$ cat src/rtl/addac4_ctrl_if.sv
// Command port of the adder/accumulator sequencer: valid/ready handshake
// carrying {op, val, cnt}.
interface addac4_ctrl_if;
    logic       cmd_valid;
    logic       cmd_ready;
    logic [1:0] cmd_op;
    logic [3:0] cmd_val;
    logic [3:0] cmd_cnt;

    modport master (
        output cmd_valid, cmd_op, cmd_val, cmd_cnt,
        input  cmd_ready
    );

    modport slave (
        input  cmd_valid, cmd_op, cmd_val, cmd_cnt,
        output cmd_ready
    );
endinterface

$ cat src/rtl/addac4_ctrl.sv
// Command sequencer for the 4-bit adder/accumulator: FIFO-buffered LOAD/ADD/SUB/MUL
// commands, one accumulator step per clock, MUL as repeated addition.
module addac4_ctrl #(
    parameter int DEPTH = 4
) (
    input  logic         clk,
    input  logic         rst,
    addac4_ctrl_if.slave cmd,
    output logic [3:0]   acc_a,
    output logic         acc_sel0,
    output logic         acc_sel1,
    input  logic [3:0]   acc_s,
    input  logic         acc_cout,
    output logic         done_o,
    output logic [3:0]   result_o,
    output logic         ovf_o,
    output logic         busy_o
);

    localparam int AW = $clog2(DEPTH);

    typedef enum logic [1:0] {
        OP_LOAD = 2'b00,
        OP_ADD  = 2'b01,
        OP_SUB  = 2'b10,
        OP_MUL  = 2'b11
    } op_t;

    typedef enum logic [2:0] {
        S_INIT,
        S_IDLE,
        S_EXEC,
        S_MZERO,
        S_MADD,
        S_DONE
    } state_t;

    state_t state, state_nxt;

    logic [9:0]    fifo_mem [DEPTH];
    logic [AW-1:0] wr_ptr, rd_ptr;
    logic [AW:0]   count;
    logic          full, empty, push, pop;
    logic [9:0]    head;
    op_t           head_op;

    op_t        op_r;
    logic [3:0] val_r, cnt_r, iter, iter_nxt;
    logic       flag, flag_nxt;
    logic [1:0] sel;
    logic [3:0] a_val;
    logic       done;

    assign full    = (count == (AW+1)'(DEPTH));
    assign empty   = (count == '0);
    assign head    = fifo_mem[rd_ptr];
    assign head_op = op_t'(head[9:8]);

    // Readiness comes from the registered count only, so a pop never frees a slot in the same cycle.
    assign cmd.cmd_ready = !rst && (state != S_INIT) && !full;
    assign push          = cmd.cmd_valid && cmd.cmd_ready;

    always_ff @(posedge clk) begin
        if (rst) begin
            wr_ptr <= '0;
            rd_ptr <= '0;
            count  <= '0;
        end else begin
            if (push) begin
                fifo_mem[wr_ptr] <= {cmd.cmd_op, cmd.cmd_val, cmd.cmd_cnt};
                wr_ptr           <= wr_ptr + 1'b1;
            end
            if (pop) begin
                rd_ptr <= rd_ptr + 1'b1;
            end
            case ({push, pop})
                2'b10:   count <= count + 1'b1;
                2'b01:   count <= count - 1'b1;
                default: count <= count;
            endcase
        end
    end

    always_ff @(posedge clk) begin
        if (rst) begin
            state <= S_INIT;
            flag  <= 1'b0;
            iter  <= '0;
            op_r  <= OP_LOAD;
            val_r <= '0;
            cnt_r <= '0;
        end else begin
            state <= state_nxt;
            flag  <= flag_nxt;
            iter  <= iter_nxt;
            if (pop) begin
                op_r  <= head_op;
                val_r <= head[7:4];
                cnt_r <= head[3:0];
            end
        end
    end

    always_comb begin
        state_nxt = state;
        pop       = 1'b0;
        sel       = 2'b00;
        a_val     = '0;
        done      = 1'b0;
        flag_nxt  = flag;
        iter_nxt  = iter;
        case (state)
            S_INIT: begin
                sel       = 2'b11;
                state_nxt = S_IDLE;
            end
            S_IDLE: begin
                if (!empty) begin
                    pop       = 1'b1;
                    state_nxt = (head_op == OP_MUL) ? S_MZERO : S_EXEC;
                end
            end
            S_EXEC: begin
                a_val     = val_r;
                state_nxt = S_DONE;
                case (op_r)
                    OP_LOAD: begin
                        sel      = 2'b11;
                        flag_nxt = 1'b0;
                    end
                    OP_ADD: begin
                        sel      = 2'b10;
                        flag_nxt = acc_cout;
                    end
                    OP_SUB: begin
                        sel      = 2'b01;
                        flag_nxt = ~acc_cout;
                    end
                    default: begin
                        sel      = 2'b00;
                        flag_nxt = 1'b0;
                    end
                endcase
            end
            S_MZERO: begin
                sel       = 2'b11;
                flag_nxt  = 1'b0;
                iter_nxt  = cnt_r;
                state_nxt = (cnt_r != '0) ? S_MADD : S_DONE;
            end
            S_MADD: begin
                sel      = 2'b10;
                a_val    = val_r;
                flag_nxt = flag | acc_cout;
                iter_nxt = iter - 1'b1;
                if (iter == 4'd1) begin
                    state_nxt = S_DONE;
                end
            end
            S_DONE: begin
                done = 1'b1;
                if (!empty) begin
                    pop       = 1'b1;
                    state_nxt = (head_op == OP_MUL) ? S_MZERO : S_EXEC;
                end else begin
                    state_nxt = S_IDLE;
                end
            end
            default: begin
                state_nxt = S_INIT;
            end
        endcase
    end

    // Outputs are forced quiet while reset is held, independent of the state register.
    assign acc_sel1 = rst ? 1'b0 : sel[1];
    assign acc_sel0 = rst ? 1'b0 : sel[0];
    assign acc_a    = rst ? '0 : a_val;
    assign done_o   = done && !rst;
    assign result_o = acc_s;
    assign ovf_o    = done_o && flag;
    assign busy_o   = (state != S_IDLE);

endmodule
$ cat src/flat_wrapper.sv
// flat-port wrapper written by rule: the top's interface ports become plain ports
module addac4_ctrl_flat 
#(
    parameter int DEPTH = 4
)
  (clk, rst, acc_a, acc_sel0, acc_sel1, acc_s, acc_cout, done_o, result_o, ovf_o, busy_o, cmd_cmd_valid, cmd_cmd_op, cmd_cmd_val, cmd_cmd_cnt, cmd_cmd_ready);
  addac4_ctrl_if cmd_i ();
  input  logic clk;
  input  logic rst;
  output logic [3:0] acc_a;
  output logic acc_sel0;
  output logic acc_sel1;
  input  logic [3:0] acc_s;
  input  logic acc_cout;
  output logic done_o;
  output logic [3:0] result_o;
  output logic ovf_o;
  output logic busy_o;
  input wire logic [$bits(cmd_i.cmd_valid)-1:0] cmd_cmd_valid;
  input wire logic [$bits(cmd_i.cmd_op)-1:0] cmd_cmd_op;
  input wire logic [$bits(cmd_i.cmd_val)-1:0] cmd_cmd_val;
  input wire logic [$bits(cmd_i.cmd_cnt)-1:0] cmd_cmd_cnt;
  output wire logic [$bits(cmd_i.cmd_ready)-1:0] cmd_cmd_ready;
  assign cmd_i.cmd_valid = cmd_cmd_valid;
  assign cmd_i.cmd_op = cmd_cmd_op;
  assign cmd_i.cmd_val = cmd_cmd_val;
  assign cmd_i.cmd_cnt = cmd_cmd_cnt;
  assign cmd_cmd_ready = cmd_i.cmd_ready;
  addac4_ctrl #(.DEPTH(DEPTH)) u_core (.clk(clk), .rst(rst), .cmd(cmd_i), .acc_a(acc_a), .acc_sel0(acc_sel0), .acc_sel1(acc_sel1), .acc_s(acc_s), .acc_cout(acc_cout), .done_o(done_o), .result_o(result_o), .ovf_o(ovf_o), .busy_o(busy_o));
endmodule
$ cat config.mk
export PLATFORM = ihp-sg13g2
export DESIGN_NAME = addac4_ctrl_flat
export DESIGN_NICKNAME = d
export VERILOG_FILES = /design/src/rtl/addac4_ctrl_if.sv /design/src/rtl/addac4_ctrl.sv /design/src/flat_wrapper.sv
export SDC_FILE = /design/constraint.sdc
export NUM_CORES = 1
export LEC_CHECK = 0
export BUFFER_PORTS_ARGS = -buffer_cell sg13g2_buf_2
export CORE_AREA = 20 20 125 128
export DETAILED_ROUTE_END_ITERATION = 12
export DIE_AREA = 0 0 145 148
export PLACE_DENSITY = 0.82
export SLEW_MARGIN = 20
export SYNTH_ARGS = -nofsm -noshare
export SYNTH_HDL_FRONTEND = slang
export SYNTH_SLANG_ARGS = --single-unit
$ cat constraint.sdc
create_clock -name clk -period 1.83 [get_ports clk]
set_input_delay 0.183 -clock clk [delete_from_list [all_inputs] [get_ports clk]]
set_output_delay 0.183 -clock clk [all_outputs]
set_load 0.005 [all_outputs]
$ cat ihp-sg13g2_excerpts/config.mk
# Some lines of ihp-sg13g2/config.mk
# The design's config.mk overrides what is set with ?=.
export DONT_USE_CELLS += \
sg13g2_lgcp_1 \
sg13g2_sighold \
sg13g2_slgcp_1 \
sg13g2_dfrbp_2
export MIN_ROUTING_LAYER    ?= Metal2
export MAX_ROUTING_LAYER    ?= Metal5
$ cat ihp-sg13g2_excerpts/tech.lef
# Some lines of ihp-sg13g2/lef/sg13g2_tech.lef
LAYER Metal1
  TYPE ROUTING ;
  DIRECTION HORIZONTAL ;
  PITCH 0.42 ;
  WIDTH 0.16 ;
END Metal1
LAYER Metal2
  TYPE ROUTING ;
  DIRECTION VERTICAL ;
  PITCH 0.48 ;
  WIDTH 0.20 ;
END Metal2
LAYER Metal3
  TYPE ROUTING ;
  DIRECTION HORIZONTAL ;
  PITCH 0.42 ;
  WIDTH 0.20 ;
END Metal3
LAYER Metal4
  TYPE ROUTING ;
  DIRECTION VERTICAL ;
  PITCH 0.48 ;
  WIDTH 0.20 ;
END Metal4
LAYER Metal5
  TYPE ROUTING ;
  DIRECTION HORIZONTAL ;
  PITCH 0.42 ;
  WIDTH 0.20 ;
END Metal5
# Some lines of ihp-sg13g2/lef/sg13g2_stdcell.lef
SITE CoreSite
  CLASS CORE ;
  SIZE 0.48 BY 3.78 ;
END CoreSite
$ cat ihp-sg13g2_excerpts/setRC.tcl
# Some lines of ihp-sg13g2/setRC.tcl
# kohm/um and pF/um, for estimates until the routed wires are extracted.
set_layer_rc -layer Metal2 -resistance 2.53519E-03 -capacitance 1.69121E-04
set_layer_rc -layer Metal3 -resistance 1.54329E-03 -capacitance 1.82832E-04
set_layer_rc -layer Metal4 -resistance 6.31424E-04 -capacitance 1.66454E-04
set_layer_rc -layer Metal5 -resistance 6.84051E-04 -capacitance 8.57431E-05
set_wire_rc -signal -resistance 2.07259E-03 -capacitance 1.73072E-04
set_wire_rc -clock -resistance 2.48603E-03 -capacitance 1.44812E-04
$ cat ihp-sg13g2_excerpts/cells.lib
/* Parts of the Liberty data used for synthesis and timing (excerpt, values as in the source).
   Cells: for some kinds of gate, the type with the most instances after synthesis of run 1. Some
   cells of the worst setup path after layout of run 1 are included. Delay tables are given for some
   arcs of that path, cut to the rows and columns near its slews and loads. Of an arc's conditions,
   only those that set its delay on the path are kept. The other tables are samples, cut to their
   first index points. Everything else is left out. */
/* ihp-sg13g2/lib/sg13g2_stdcell_typ_1p20V_25C.lib */
library (sg13g2_stdcell_typ_1p20V_25C) {
  delay_model : table_lookup;
  capacitive_load_unit (1,pf);
  leakage_power_unit : "1pW";
  time_unit : "1ns";
  voltage_unit : "1V";
  nom_temperature : 25;
  nom_voltage : 1.2;
  operating_conditions (sg13g2_stdcell_typ_1p20V_25C) {
    process : 1;
    temperature : 25;
    voltage : 1.2;
  }
  power_lut_template (POWER_7x7ds1) {
    variable_1 : input_transition_time;
    variable_2 : total_output_net_capacitance;
  }
  lu_table_template (TIMING_DELAY_7x7ds1) {
    variable_1 : input_net_transition;
    variable_2 : total_output_net_capacitance;
  }
  power_lut_template (passive_POWER_7x1ds1) {
    variable_1 : input_transition_time;
  }
  cell (sg13g2_a21oi_1) {
    area : 9.072;
    cell_leakage_power : 114.477;
    pin (Y) {
      direction : "output";
      function : "!((A1*A2)+B1)";
    }
    pin (A1) {
      direction : "input";
      capacitance : 0.00301392;
      rise_capacitance : 0.00298592;
      fall_capacitance : 0.00304192;
    }
    pin (A2) {
      direction : "input";
      capacitance : 0.00304949;
      rise_capacitance : 0.00309582;
      fall_capacitance : 0.00300316;
    }
    pin (B1) {
      direction : "input";
      capacitance : 0.00287829;
      rise_capacitance : 0.0029488;
      fall_capacitance : 0.00280779;
    }
  }
  cell (sg13g2_a221oi_1) {
    area : 14.5152;
    pin (Y) {
      direction : "output";
      function : "!((A1*A2)+(B1*B2)+C1)";
      timing () {
        related_pin : "A2";
        timing_sense : negative_unate;
        timing_type : combinational;
        when : "(A1 * B1 * !B2 * !C1)";
        cell_rise (TIMING_DELAY_7x7ds1) {
          index_1 ("0.0186, 0.0966, 0.174");
          index_2 ("0.0234, 0.039");
          values ( \
            "0.318279, 0.455509", \
            "0.349803, 0.48724", \
            "0.373222, 0.510878" \
          );
        }
      }
    }
    pin (A1) {
      direction : "input";
      capacitance : 0.00296655;
      rise_capacitance : 0.00294125;
      fall_capacitance : 0.00299185;
    }
    pin (A2) {
      direction : "input";
      capacitance : 0.00300247;
      rise_capacitance : 0.00305076;
      fall_capacitance : 0.00295419;
    }
    pin (B1) {
      direction : "input";
      capacitance : 0.00292453;
      rise_capacitance : 0.00291621;
      fall_capacitance : 0.00293285;
    }
    pin (B2) {
      direction : "input";
      capacitance : 0.00302059;
      rise_capacitance : 0.00308525;
      fall_capacitance : 0.00295594;
    }
    pin (C1) {
      direction : "input";
      capacitance : 0.0028559;
      rise_capacitance : 0.00293337;
      fall_capacitance : 0.00277843;
    }
  }
  cell (sg13g2_buf_1) {
    area : 7.2576;
    pin (X) {
      direction : "output";
      function : "A";
      timing () {
        related_pin : "A";
        timing_sense : positive_unate;
        timing_type : combinational;
        cell_fall (TIMING_DELAY_7x7ds1) {
          index_1 ("0.0966, 0.174");
          index_2 ("0.0234, 0.039");
          values ( \
            "0.142136, 0.177085", \
            "0.163464, 0.198522" \
          );
        }
      }
    }
    pin (A) {
      direction : "input";
      capacitance : 0.00226339;
      rise_capacitance : 0.00229273;
      fall_capacitance : 0.00223405;
    }
  }
  cell (sg13g2_dfrbpq_1) {
    area : 48.9888;
    cell_leakage_power : 510.516;
    pin (Q) {
      direction : "output";
      function : "IQ";
      timing () {
        related_pin : "CLK";
        timing_sense : non_unate;
        timing_type : rising_edge;
        cell_rise (TIMING_DELAY_7x7ds1) {
          index_1 ("0.0186, 0.0966");
          index_2 ("0.001, 0.0234, 0.039");
          values ( \
            "0.156312, 0.221556, 0.264872", \
            "0.193883, 0.259702, 0.303134" \
          );
        }
      }
    }
    pin (CLK) {
      direction : "input";
      capacitance : 0.00276968;
      rise_capacitance : 0.00296935;
      fall_capacitance : 0.00253673;
      internal_power () {
        rise_power (passive_POWER_7x1ds1) {
          index_1 ("0.0186, 0.0966");
          values ( \
            "0.0110468, 0.0106605" \
          );
        }
      }
    }
    pin (D) {
      direction : "input";
      capacitance : 0.00141962;
      rise_capacitance : 0.00140953;
      fall_capacitance : 0.00142972;
    }
    pin (RESET_B) {
      direction : "input";
      capacitance : 0.00508666;
      rise_capacitance : 0.00509659;
      fall_capacitance : 0.00507838;
    }
    ff (IQ,IQN) {
      clear : "RESET_B'";
      clocked_on : "CLK";
      next_state : "D";
    }
  }
  cell (sg13g2_mux2_1) {
    area : 18.144;
    cell_leakage_power : 246.339;
    pin (X) {
      direction : "output";
      function : "(!S*A0)+(S*A1)";
      timing () {
        related_pin : "S";
        timing_sense : negative_unate;
        timing_type : combinational;
        when : "(A0 * !A1)";
        cell_rise (TIMING_DELAY_7x7ds1) {
          index_1 ("0.0966, 0.174");
          index_2 ("0.001, 0.0234");
          values ( \
            "0.148863, 0.218209", \
            "0.169573, 0.238893" \
          );
        }
      }
      internal_power () {
        related_pin : "S";
        rise_power (POWER_7x7ds1) {
          index_1 ("0.0186, 0.0966");
          index_2 ("0.001, 0.0234, 0.039");
          values ( \
            "0.00907677, 0.00945737, 0.00948487", \
            "0.00898543, 0.00934673, 0.00940513" \
          );
        }
      }
    }
    pin (A0) {
      direction : "input";
      capacitance : 0.00278055;
      rise_capacitance : 0.00282301;
      fall_capacitance : 0.00273808;
    }
    pin (A1) {
      direction : "input";
      capacitance : 0.00288461;
      rise_capacitance : 0.0029269;
      fall_capacitance : 0.00284232;
    }
    pin (S) {
      direction : "input";
      capacitance : 0.00505031;
      rise_capacitance : 0.00509659;
      fall_capacitance : 0.00500403;
    }
  }
  cell (sg13g2_nand2_1) {
    area : 7.2576;
    cell_leakage_power : 81.2456;
    pin (Y) {
      direction : "output";
      function : "!(A*B)";
    }
    pin (A) {
      direction : "input";
      capacitance : 0.00288593;
      rise_capacitance : 0.00292764;
      fall_capacitance : 0.00284422;
    }
    pin (B) {
      direction : "input";
      capacitance : 0.00297812;
      rise_capacitance : 0.00309603;
      fall_capacitance : 0.0028602;
    }
  }
  cell (sg13g2_nand3_1) {
    area : 9.072;
    pin (Y) {
      direction : "output";
      function : "!(A*B*C)";
      timing () {
        related_pin : "C";
        timing_sense : negative_unate;
        timing_type : combinational;
        cell_fall (TIMING_DELAY_7x7ds1) {
          index_1 ("0.3294, 0.6408");
          index_2 ("0.001, 0.0234");
          values ( \
            "0.123249, 0.295429", \
            "0.153729, 0.37037" \
          );
        }
      }
    }
    pin (A) {
      direction : "input";
      capacitance : 0.00287977;
      rise_capacitance : 0.00291574;
      fall_capacitance : 0.0028438;
    }
    pin (B) {
      direction : "input";
      capacitance : 0.00300949;
      rise_capacitance : 0.00311491;
      fall_capacitance : 0.00290407;
    }
    pin (C) {
      direction : "input";
      capacitance : 0.00297917;
      rise_capacitance : 0.00310025;
      fall_capacitance : 0.00285809;
    }
  }
  cell (sg13g2_nor2_1) {
    area : 7.2576;
    cell_leakage_power : 82.9235;
    pin (Y) {
      direction : "output";
      function : "!(A+B)";
    }
    pin (A) {
      direction : "input";
      capacitance : 0.00304068;
      rise_capacitance : 0.00301218;
      fall_capacitance : 0.00306918;
    }
    pin (B) {
      direction : "input";
      capacitance : 0.00291906;
      rise_capacitance : 0.00299277;
      fall_capacitance : 0.00284534;
    }
  }
  cell (sg13g2_nor2_2) {
    area : 10.8864;
    pin (Y) {
      direction : "output";
      function : "!(A+B)";
      timing () {
        related_pin : "B";
        timing_sense : negative_unate;
        timing_type : combinational;
        cell_fall (TIMING_DELAY_7x7ds1) {
          index_1 ("0.0966, 0.174, 0.3294");
          index_2 ("0.001, 0.0234, 0.039, 0.0648");
          values ( \
            "0.0386333, 0.0870498, 0.10944, 0.141944", \
            "0.0485818, 0.112864, 0.141504, 0.180362", \
            "0.060578, 0.150354, 0.188545, 0.239802" \
          );
        }
      }
    }
    pin (A) {
      direction : "input";
      capacitance : 0.00580332;
      rise_capacitance : 0.0057576;
      fall_capacitance : 0.00584904;
    }
    pin (B) {
      direction : "input";
      capacitance : 0.00560432;
      rise_capacitance : 0.00575112;
      fall_capacitance : 0.00545751;
    }
  }
}
The excerpt's cells in the synthesized netlist of run 1
{ "synth_cell_usage": {"columns": ["cell", "n", "area_um2"], "rows": [
  ["dfrbpq_1", 67, 3282.2],
  ["mux2_1", 41, 743.9],
  ["nand2_1", 26, 188.7],
  ["a21oi_1", 19, 172.4],
  ["nor2_1", 14, 101.6],
  ["buf_1", 11, 79.8],
  ["a221oi_1", 4, 58.1],
  ["nand3_1", 4, 36.3],
  ["nor2_2", 1, 10.9],
  ["types not in the excerpt (20)", 88, 1164.7],
  ["total", 275, 5838.6]
]} }

Worst setup path after layout of run 1, arc by arc
With extracted wires. A load is pins plus wire; the timer also models wire resistance, so a delay can differ from the table's value at that load.
{ "layout_path_start": {"path_kind": "register to register", "launch_clock_arrival_ns": 0.3295} }
{ "layout_arcs": {"columns": ["cell", "arc", "edge_in_out", "wire_delay_in_ns", "in_slew_ns", "load_cap_pF", "cell_delay_ns", "out_arrival_ns"], "rows": [
  ["dfrbpq_1", "CLK->Q", "rise->rise", 0.0000, 0.0336, 0.0284, 0.2428, 0.5722],
  ["nor2_2", "B->Y", "rise->fall", 0.0002, 0.1211, 0.0255, 0.0984, 0.6709],
  ["a221oi_1", "A2->Y", "fall->rise", 0.0002, 0.0664, 0.0242, 0.3443, 1.0154],
  ["nand3_1", "C->Y", "rise->fall", 0.0006, 0.3552, 0.0124, 0.2154, 1.2314],
  ["buf_1", "A->X", "fall->fall", 0.0001, 0.1508, 0.0374, 0.1880, 1.4195],
  ["mux2_1", "S->X", "fall->rise", 0.0006, 0.1216, 0.0032, 0.1625, 1.5827]
]} }
{ "layout_path_end": {"t_arrival_ns": 1.5827, "required_ns": 2.0429, "slack_ns": 0.4602} }

==> impl_metrics.env, run 1 <==
export IMPL_vias_per_cell=5.61
export IMPL_clock_path_buffers=2
export IMPL_fillers=496
export IMPL_grt_overflow=0
export IMPL_netlist_area_um2=5840
export IMPL_cts_buffers=17
export IMPL_yosys_warnings=1
export IMPL_cts_hold_buf=0
export IMPL_endpoint_kind="register"
export IMPL_cp_max_fo=6
export IMPL_grt_setup_unrepaired="false"
export IMPL_dp_slack_ns=0.470
export IMPL_ant_nets=0
export IMPL_netlist_cell_type_count=29
export IMPL_clock_latency_ns=0.33
export IMPL_dieWidth_um=145
export IMPL_grtUsageTotal_pct=6.19
export IMPL_drc_errors=0
export IMPL_wirelength_mm=9.03
export IMPL_die_height_um=148
export IMPL_relSlewSlack_pct=84.9
export IMPL_port_buffers=23
export IMPL_drtIter0Drc=156
export IMPL_total_power_uw=3610
export IMPL_finClkSkew_ns=0.00515
export IMPL_timing_final_crit_share_pct=74.9
export IMPL_clockRootBuffer="buf_4"
export IMPL_violations="fanout limit"
export IMPL_antenna_found_initial=0
export IMPL_rows=27
export IMPL_hold_ws_ns=0.0233
export IMPL_fin_nets=402
export IMPL_holdCritPathClass="input pin to register"
export IMPL_fin_tns_setup_ns=0
export IMPL_clock_fmax_ghz=0.730
export IMPL_top_level_ports=32
export IMPL_path_class="register to register"
export IMPL_setup_viol=0
export IMPL_fp_dieArea_um2=21500
export IMPL_drive_above_1_share_pct=10.4
export IMPL_ir_drop_uv=7870
export IMPL_grt_pass1_vias=2387
export IMPL_htreeDepth=4
export IMPL_grt_max_degree=17
export IMPL_critPathLaunchType="register"
export IMPL_diodes=0
export IMPL_drv_cap=0
export IMPL_post_cts_resized=0
export IMPL_place_congestion=0.522
export IMPL_fanout_violations=1
export IMPL_drt_wirelength_per_cell_um=22.9
export IMPL_post_cts_setup_buffers=0
export IMPL_cp_data_arrival_time_ns=1.58
export IMPL_fin_ws_ns=0.460
export IMPL_static_leakage_power_uw=0.274
export IMPL_cp_required_ns=2.04
export IMPL_synthCells=275
export IMPL_tapcell_inserted=0
export IMPL_start_util_pct=54.7
export IMPL_worstMarginPinSlew_ns=0.379
export IMPL_drtPass1Iterations=4
export IMPL_core_area_um2=10700
export IMPL_hold_viol_final=0
export IMPL_outcome="finished, violations left"
export IMPL_area_growth_pct=19.2
export IMPL_syn_avg_cell_area_um2=21.2
export IMPL_clk_pin_slew_worst_paths_ns=0.03
export IMPL_fin_crit_ns=1.37
export IMPL_seq_area_frac_synth_pct=56.2
export IMPL_cts_tree="done"
export IMPL_final_core_util_pct=65.2
export IMPL_dp_hpwl_mm=6.91
export IMPL_slew_viol_final=0
export IMPL_synth_seq_cells=67
export IMPL_powerDensity_nw_per_um2=519
export IMPL_grt_pass1_wl_mm=14.8
export IMPL_numClockSinks=67
export IMPL_via_count=2217
==> cells in the mapped netlist <==
cell type,count,area (µm²)
inv_1,7,38.1
a21oi_1,19,172
o21ai_1,8,72.6
or2_1,1,9.07
nand4_1,1,10.9
a22oi_1,4,43.4
nor2_1,14,102
and2_1,9,81.6
mux4_1,10,381
nor2_2,1,10.9
nand3_1,4,36.3
buf_2,4,36.3
buf_1,11,79.8
nand2b_1,7,63.5
buf_4,4,58.1
mux2_1,41,744
dfrbpq_1,67,3280
xnor2_1,4,58.1
nor2b_1,3,27.2
nand2_1,26,189
tiehi,1,7.26
a21o_1,2,25.4
a221oi_1,4,58.1
and4_1,1,14.5
or3_1,2,25.4
nor4_1,3,32.7
nor3_1,10,90.7
nand3b_1,4,50.8
and3_1,3,38.1
==> registers in the layout, indices dropped and copies added, names as in the netlist, named ones only <==
register,count
u_core.fifo_mem,40
u_core.cnt_r,4
u_core.iter,4
u_core.val_r,4
u_core.count,3
u_core.state,3
u_core.op_r,2
u_core.rd_ptr,2
u_core.wr_ptr,2
u_core.flag,1
==> worst max-delay path: stages, from the launching register on <==
cell and delay [ns]:
dfrbpq_1 0.24, nor2_2 0.10, a221oi_1 0.34, nand3_1 0.22, buf_1 0.19, mux2_1 0.16
==> routing by layer <==
layer | up-vias | GRT usage, % | wire, µm
Metal5 | - | 0 | 0
Metal2 | 986 | 16.1 | 5000
Metal1 | 1200 | - | -
Metal3 | 31 | 9.55 | 3860
Metal4 | 0 | 0 | 173
==> power breakdown <==
group	switching [µW]	internal, µW
clock	418	679
combinational	109	157
sequential	62.9	2190
==> final timing paths <==
path                                 startpoint                    end  slack, ns  depth (start not counted)
worst max register to register  u_core.state[1]  u_core.fifo_mem[1][3]       0.46                          5
worst min-delay path                        rst        u_core.count[1]       0.02                          2
worst min register to register  u_core.val_r[2]        u_core.val_r[2]       0.30                          2
worst max-delay path            u_core.state[1]  u_core.fifo_mem[1][3]       0.46                          5
==> per-stage QoR <==
step                      instances  area, µm²
final                           395       6960
after floorplan                 341       6320
after global routing            395       6960
after CTS                       395       6960
after global placement          365       6500
after detailed placement        365       6500
==> area by class of cell <==
type	instances	area [µm²]	area share, %
flip-flops and latches	67	3280	47.2
multi-input cells	181	2340	33.6
tie cells	67	486	6.99
clock buffers	17	392	5.63
repair buffers	43	354	5.08
clock inverters	13	70.8	1.02
inverters	7	38.1	0.547
==> cell usage in the layout, fill, tap and decap left out, drive strengths merged, types with 7 or more instances in the layout <==
cell type,count
dfrbpq,67
a21oi,19
nand2b,7
nor3,10
mux4,10
nor2,15
tiehi,67
inv,20
mux2,41
nand2,26
o21ai,8
buf,60
and2,9
==> logic make-up (layout without fill, tap and decap cells) <==
family	count (synthesis)	count (layout)	synth area share, %
AND/OR/NAND/NOR	89	89	13.4
flip-flops	67	67	56.2
multiplexers	51	51	19.3
AO/OA/AOI/OAI	37	37	6.37
buffers and inverters	26	80	3.64
XOR/XNOR	4	4	0.994
other	1	67	0.124
No activity file was read; power rests on OpenSTA's default activity.
==> run 2, diff against run 1 <==
--- a/config.mk
+++ b/config.mk
@@ -5,10 +5,11 @@
 export SDC_FILE = /design/constraint.sdc
 export NUM_CORES = 1
 export LEC_CHECK = 0
+export ABC_AREA = 1
 export BUFFER_PORTS_ARGS = -buffer_cell sg13g2_buf_2
-export CORE_AREA = 20 20 125 128
+export CORE_AREA = 20 20 126 129
 export DETAILED_ROUTE_END_ITERATION = 12
-export DIE_AREA = 0 0 145 148
+export DIE_AREA = 0 0 146 149
 export PLACE_DENSITY = 0.82
 export SLEW_MARGIN = 20
 export SYNTH_ARGS = -nofsm -noshare
==> constraint.sdc (replaced) <==
create_clock -name clk -period 1.45 [get_ports clk]
set_input_delay 0.145 -clock clk [delete_from_list [all_inputs] [get_ports clk]]
set_output_delay 0.145 -clock clk [all_outputs]
set_load 0.005 [all_outputs]
==> impl_metrics.env, run 2 <==
export IMPL_drive_above_1_share_pct=11.6
export IMPL_antenna_found_initial=0
export IMPL_reg2reg_setup_slack_ns=0.14
export IMPL_cts_tree="done"
export IMPL_fanout_violations=1
export IMPL_top_level_ports=32
export IMPL_drtIter0Drc=184
export IMPL_comb_power_share_pct=19.5
export IMPL_synth_ff_type="dfrbpq_1"
export IMPL_endpoint_kind="output pin"
export IMPL_finClkSkew_ns=0.00401
export IMPL_max_stage_delay_ns=0.20
export IMPL_setup_viol=0
export IMPL_synth_area_leaders="dfrbpq_1 (55%), o21ai_1 (9.0%), nand2_1 (6.8%)"
export IMPL_wirelength_mm=9.78
export IMPL_cpMaxStageDelayCell="dfrbpq_1"
export IMPL_synth_top_cell_area_share_pct=55.1
export IMPL_r2r_start="u_core.state[0]"
export IMPL_diodes=0
export IMPL_area_growth_pct=19.4
export IMPL_p_sw_share_pct=23.7
export IMPL_dieWidth_um=146
export IMPL_yosys_warnings=1
export IMPL_cp_data_arrival_time_ns=1.23
export IMPL_clock_fmax_ghz=0.725
export IMPL_violations="fanout limit"
export IMPL_netlist_cell_type_count=27
export IMPL_grt_pass1_wl_mm=16.4
export IMPL_clkPwrFrac_pct=23.5
export IMPL_layout_common_cells="dfrbpq_1 (67), tiehi (67), o21ai_1 (59)"
export IMPL_largest_register_ffs=40
export IMPL_drtPass1Iterations=4
export IMPL_hold_viol_final=0
export IMPL_start_util_pct=53.3
export IMPL_drc_errors=0
export IMPL_regMostFlops="u_core.fifo_mem"
export IMPL_powerDensity_nw_per_um2=826
export IMPL_htreeDepth=4
export IMPL_via_count=2797
export IMPL_synth_seq_cells=67
export IMPL_holdCritPathClass="input pin to register"
export IMPL_syn_avg_cell_area_um2=15.8
export IMPL_vias_per_cell=5.57
export IMPL_grt_pass1_vias=2877
export IMPL_fin_tns_setup_ns=0
export IMPL_outcome="finished, violations left"
export IMPL_core_area_um2=11200
export IMPL_r2r_end="u_core.fifo_mem[2][7]"
export IMPL_clk_pin_slew_worst_paths_ns=0.03
export IMPL_drv_cap=0
export IMPL_r2r_cells=7
export IMPL_port_buffers=23
export IMPL_cts_hold_buf=0
export IMPL_yosysMostFrequentCell="dfrbpq_1"
export IMPL_crit_path_end="acc_a[1]"
export IMPL_fin_nets=509
export IMPL_numClockSinks=67
export IMPL_synth_largest_area_cell="dfrbpq_1"
export IMPL_cp_required_ns=1.31
export IMPL_synthCells=378
export IMPL_worstMarginPinSlew_ns=0.247
export IMPL_critPathLaunchType="register"
export IMPL_path_class="register to output pin"
export IMPL_clockRootBuffer="buf_4"
export IMPL_fin_crit_ns=1.38
export IMPL_ir_drop_uv=9810
export IMPL_dp_hpwl_mm=7.46
export IMPL_p_switching_uw=1390
export IMPL_clock_latency_ns=0.33
export IMPL_timing_final_crit_share_pct=95.1
export IMPL_hold_depth=3
export IMPL_drt_wirelength_per_cell_um=19.5
export IMPL_ys_top_cells_by_count="dfrbpq_1 (67), o21ai_1 (59), nand2_1 (56), inv_1 (44), a21oi_1 (32)"
export IMPL_ant_nets=0
export IMPL_slew_viol_final=0
export IMPL_grt_max_degree=17
export IMPL_final_core_util_pct=63.6
export IMPL_grt_setup_unrepaired="true"
export IMPL_fp_dieArea_um2=21800
export IMPL_power_share_sequential_pct=57.0
export IMPL_tapcell_inserted=0
export IMPL_static_leakage_power_uw=0.288
export IMPL_rows=28
export IMPL_grtUsageTotal_pct=6.62
export IMPL_netlist_area_um2=5950
export IMPL_cts_buffers=17
export IMPL_path_common_cell="nor2_1"
export IMPL_seq_area_frac_synth_pct=55.1
export IMPL_cp_max_fo=4
export IMPL_place_congestion=0.488
export IMPL_clock_path_buffers=2
export IMPL_total_power_uw=5880
export IMPL_grt_overflow=0
export IMPL_crit_path_start="u_core.state[1]"
export IMPL_p_int_uw=4480
export IMPL_crit_chain="nor2b_2, inv_1, nor2_1, nor2_1, nor3_1, buf_2"
export IMPL_die_height_um=149
export IMPL_relSlewSlack_pct=90.2
==> run 2: final cells by class <==
cell class              count  area, µm²
fillers                   586       4060
flip-flops and latches     67       3280
multi-input cells         241       2200
tie cells                  67        486
repair buffers             50        415
clock buffers              17        392
inverters                  47        261
clock inverters            13       70.8
==> run 2: critical path: cells and delay by family, from the launching register on <==
kind,cells,cell delay [ns]
simple gates,4,0.51
buf+inv,2,0.19
flops,1,0.20
==> run 2: routing by layer <==
| metal | vias up | wire (µm) | global-route usage (%) |
|---|---|---|---|
| Metal4 | 0 | 499 | 0 |
| Metal2 | 1241 | 4960 | 17.1 |
| Metal5 | - | 0 | 0 |
| Metal3 | 82 | 4320 | 10.3 |
| Metal1 | 1474 | - | - |
==> run 2: worst min-delay path by stage <==
stage / from / endpoint / slack [ns]
after global placement: u_core.fifo_mem[3][1] / u_core.fifo_mem[3][1] / 0.28
final: cmd_cmd_cnt[2] / u_core.fifo_mem[2][2] / 0.05
after floorplan: u_core.fifo_mem[3][0] / u_core.fifo_mem[3][0] / 0.27
after global routing: cmd_cmd_val[1] / u_core.fifo_mem[0][5] / 0.04
after detailed placement: u_core.fifo_mem[0][2] / u_core.fifo_mem[0][2] / 0.28
after CTS: acc_cout / u_core.flag / 0.03
==> run 2: timing repair <==
| action | 4_1_cts | 5_1_grt |
|---|---|---|
| setup buffers | 0 | 3 |
| resized for setup | 0 | 1 |
| endpoints found under the setup margin | 0 | 4 |
| hold endpoints to repair | 0 | 0 |
==> run 2: power groups by stage <==
stage               registers, µW  clock network [µW]  logic (µW)
global route                 3380                1480        1320
finish                       3350                1380        1150
CTS                          3350                1410        1140
floorplan                    3300                   0         876
detailed placement           3370                   0        1130
global placement             3360                   0        1080
==> run 2: logic make-up after synthesis <==
family                    after synthesis  synth area share, %
AOI/OAI and AO/OA                     105                 16.5
xor gates and xnor gates                1                0.244
buffers and inverters                  69                 7.80
DFF                                    67                 55.1
muxes                                   9                 2.74
other                                   1                0.122
and+or+nand+nor                       126                 17.5
==> run 2: stage by stage <==
stage          instances  setup WS, ns  cell area, µm²  hold slack [ns]
2_1_floorplan        444         0.507            6430            0.266
3_3_place_gp         469         0.263            6620            0.275
3_5_place_dp         469         0.188            6620            0.282
4_1_cts              499        0.0347            7090           0.0344
5_1_grt              502       -0.0214            7110           0.0434
6_report             502        0.0714            7110           0.0508
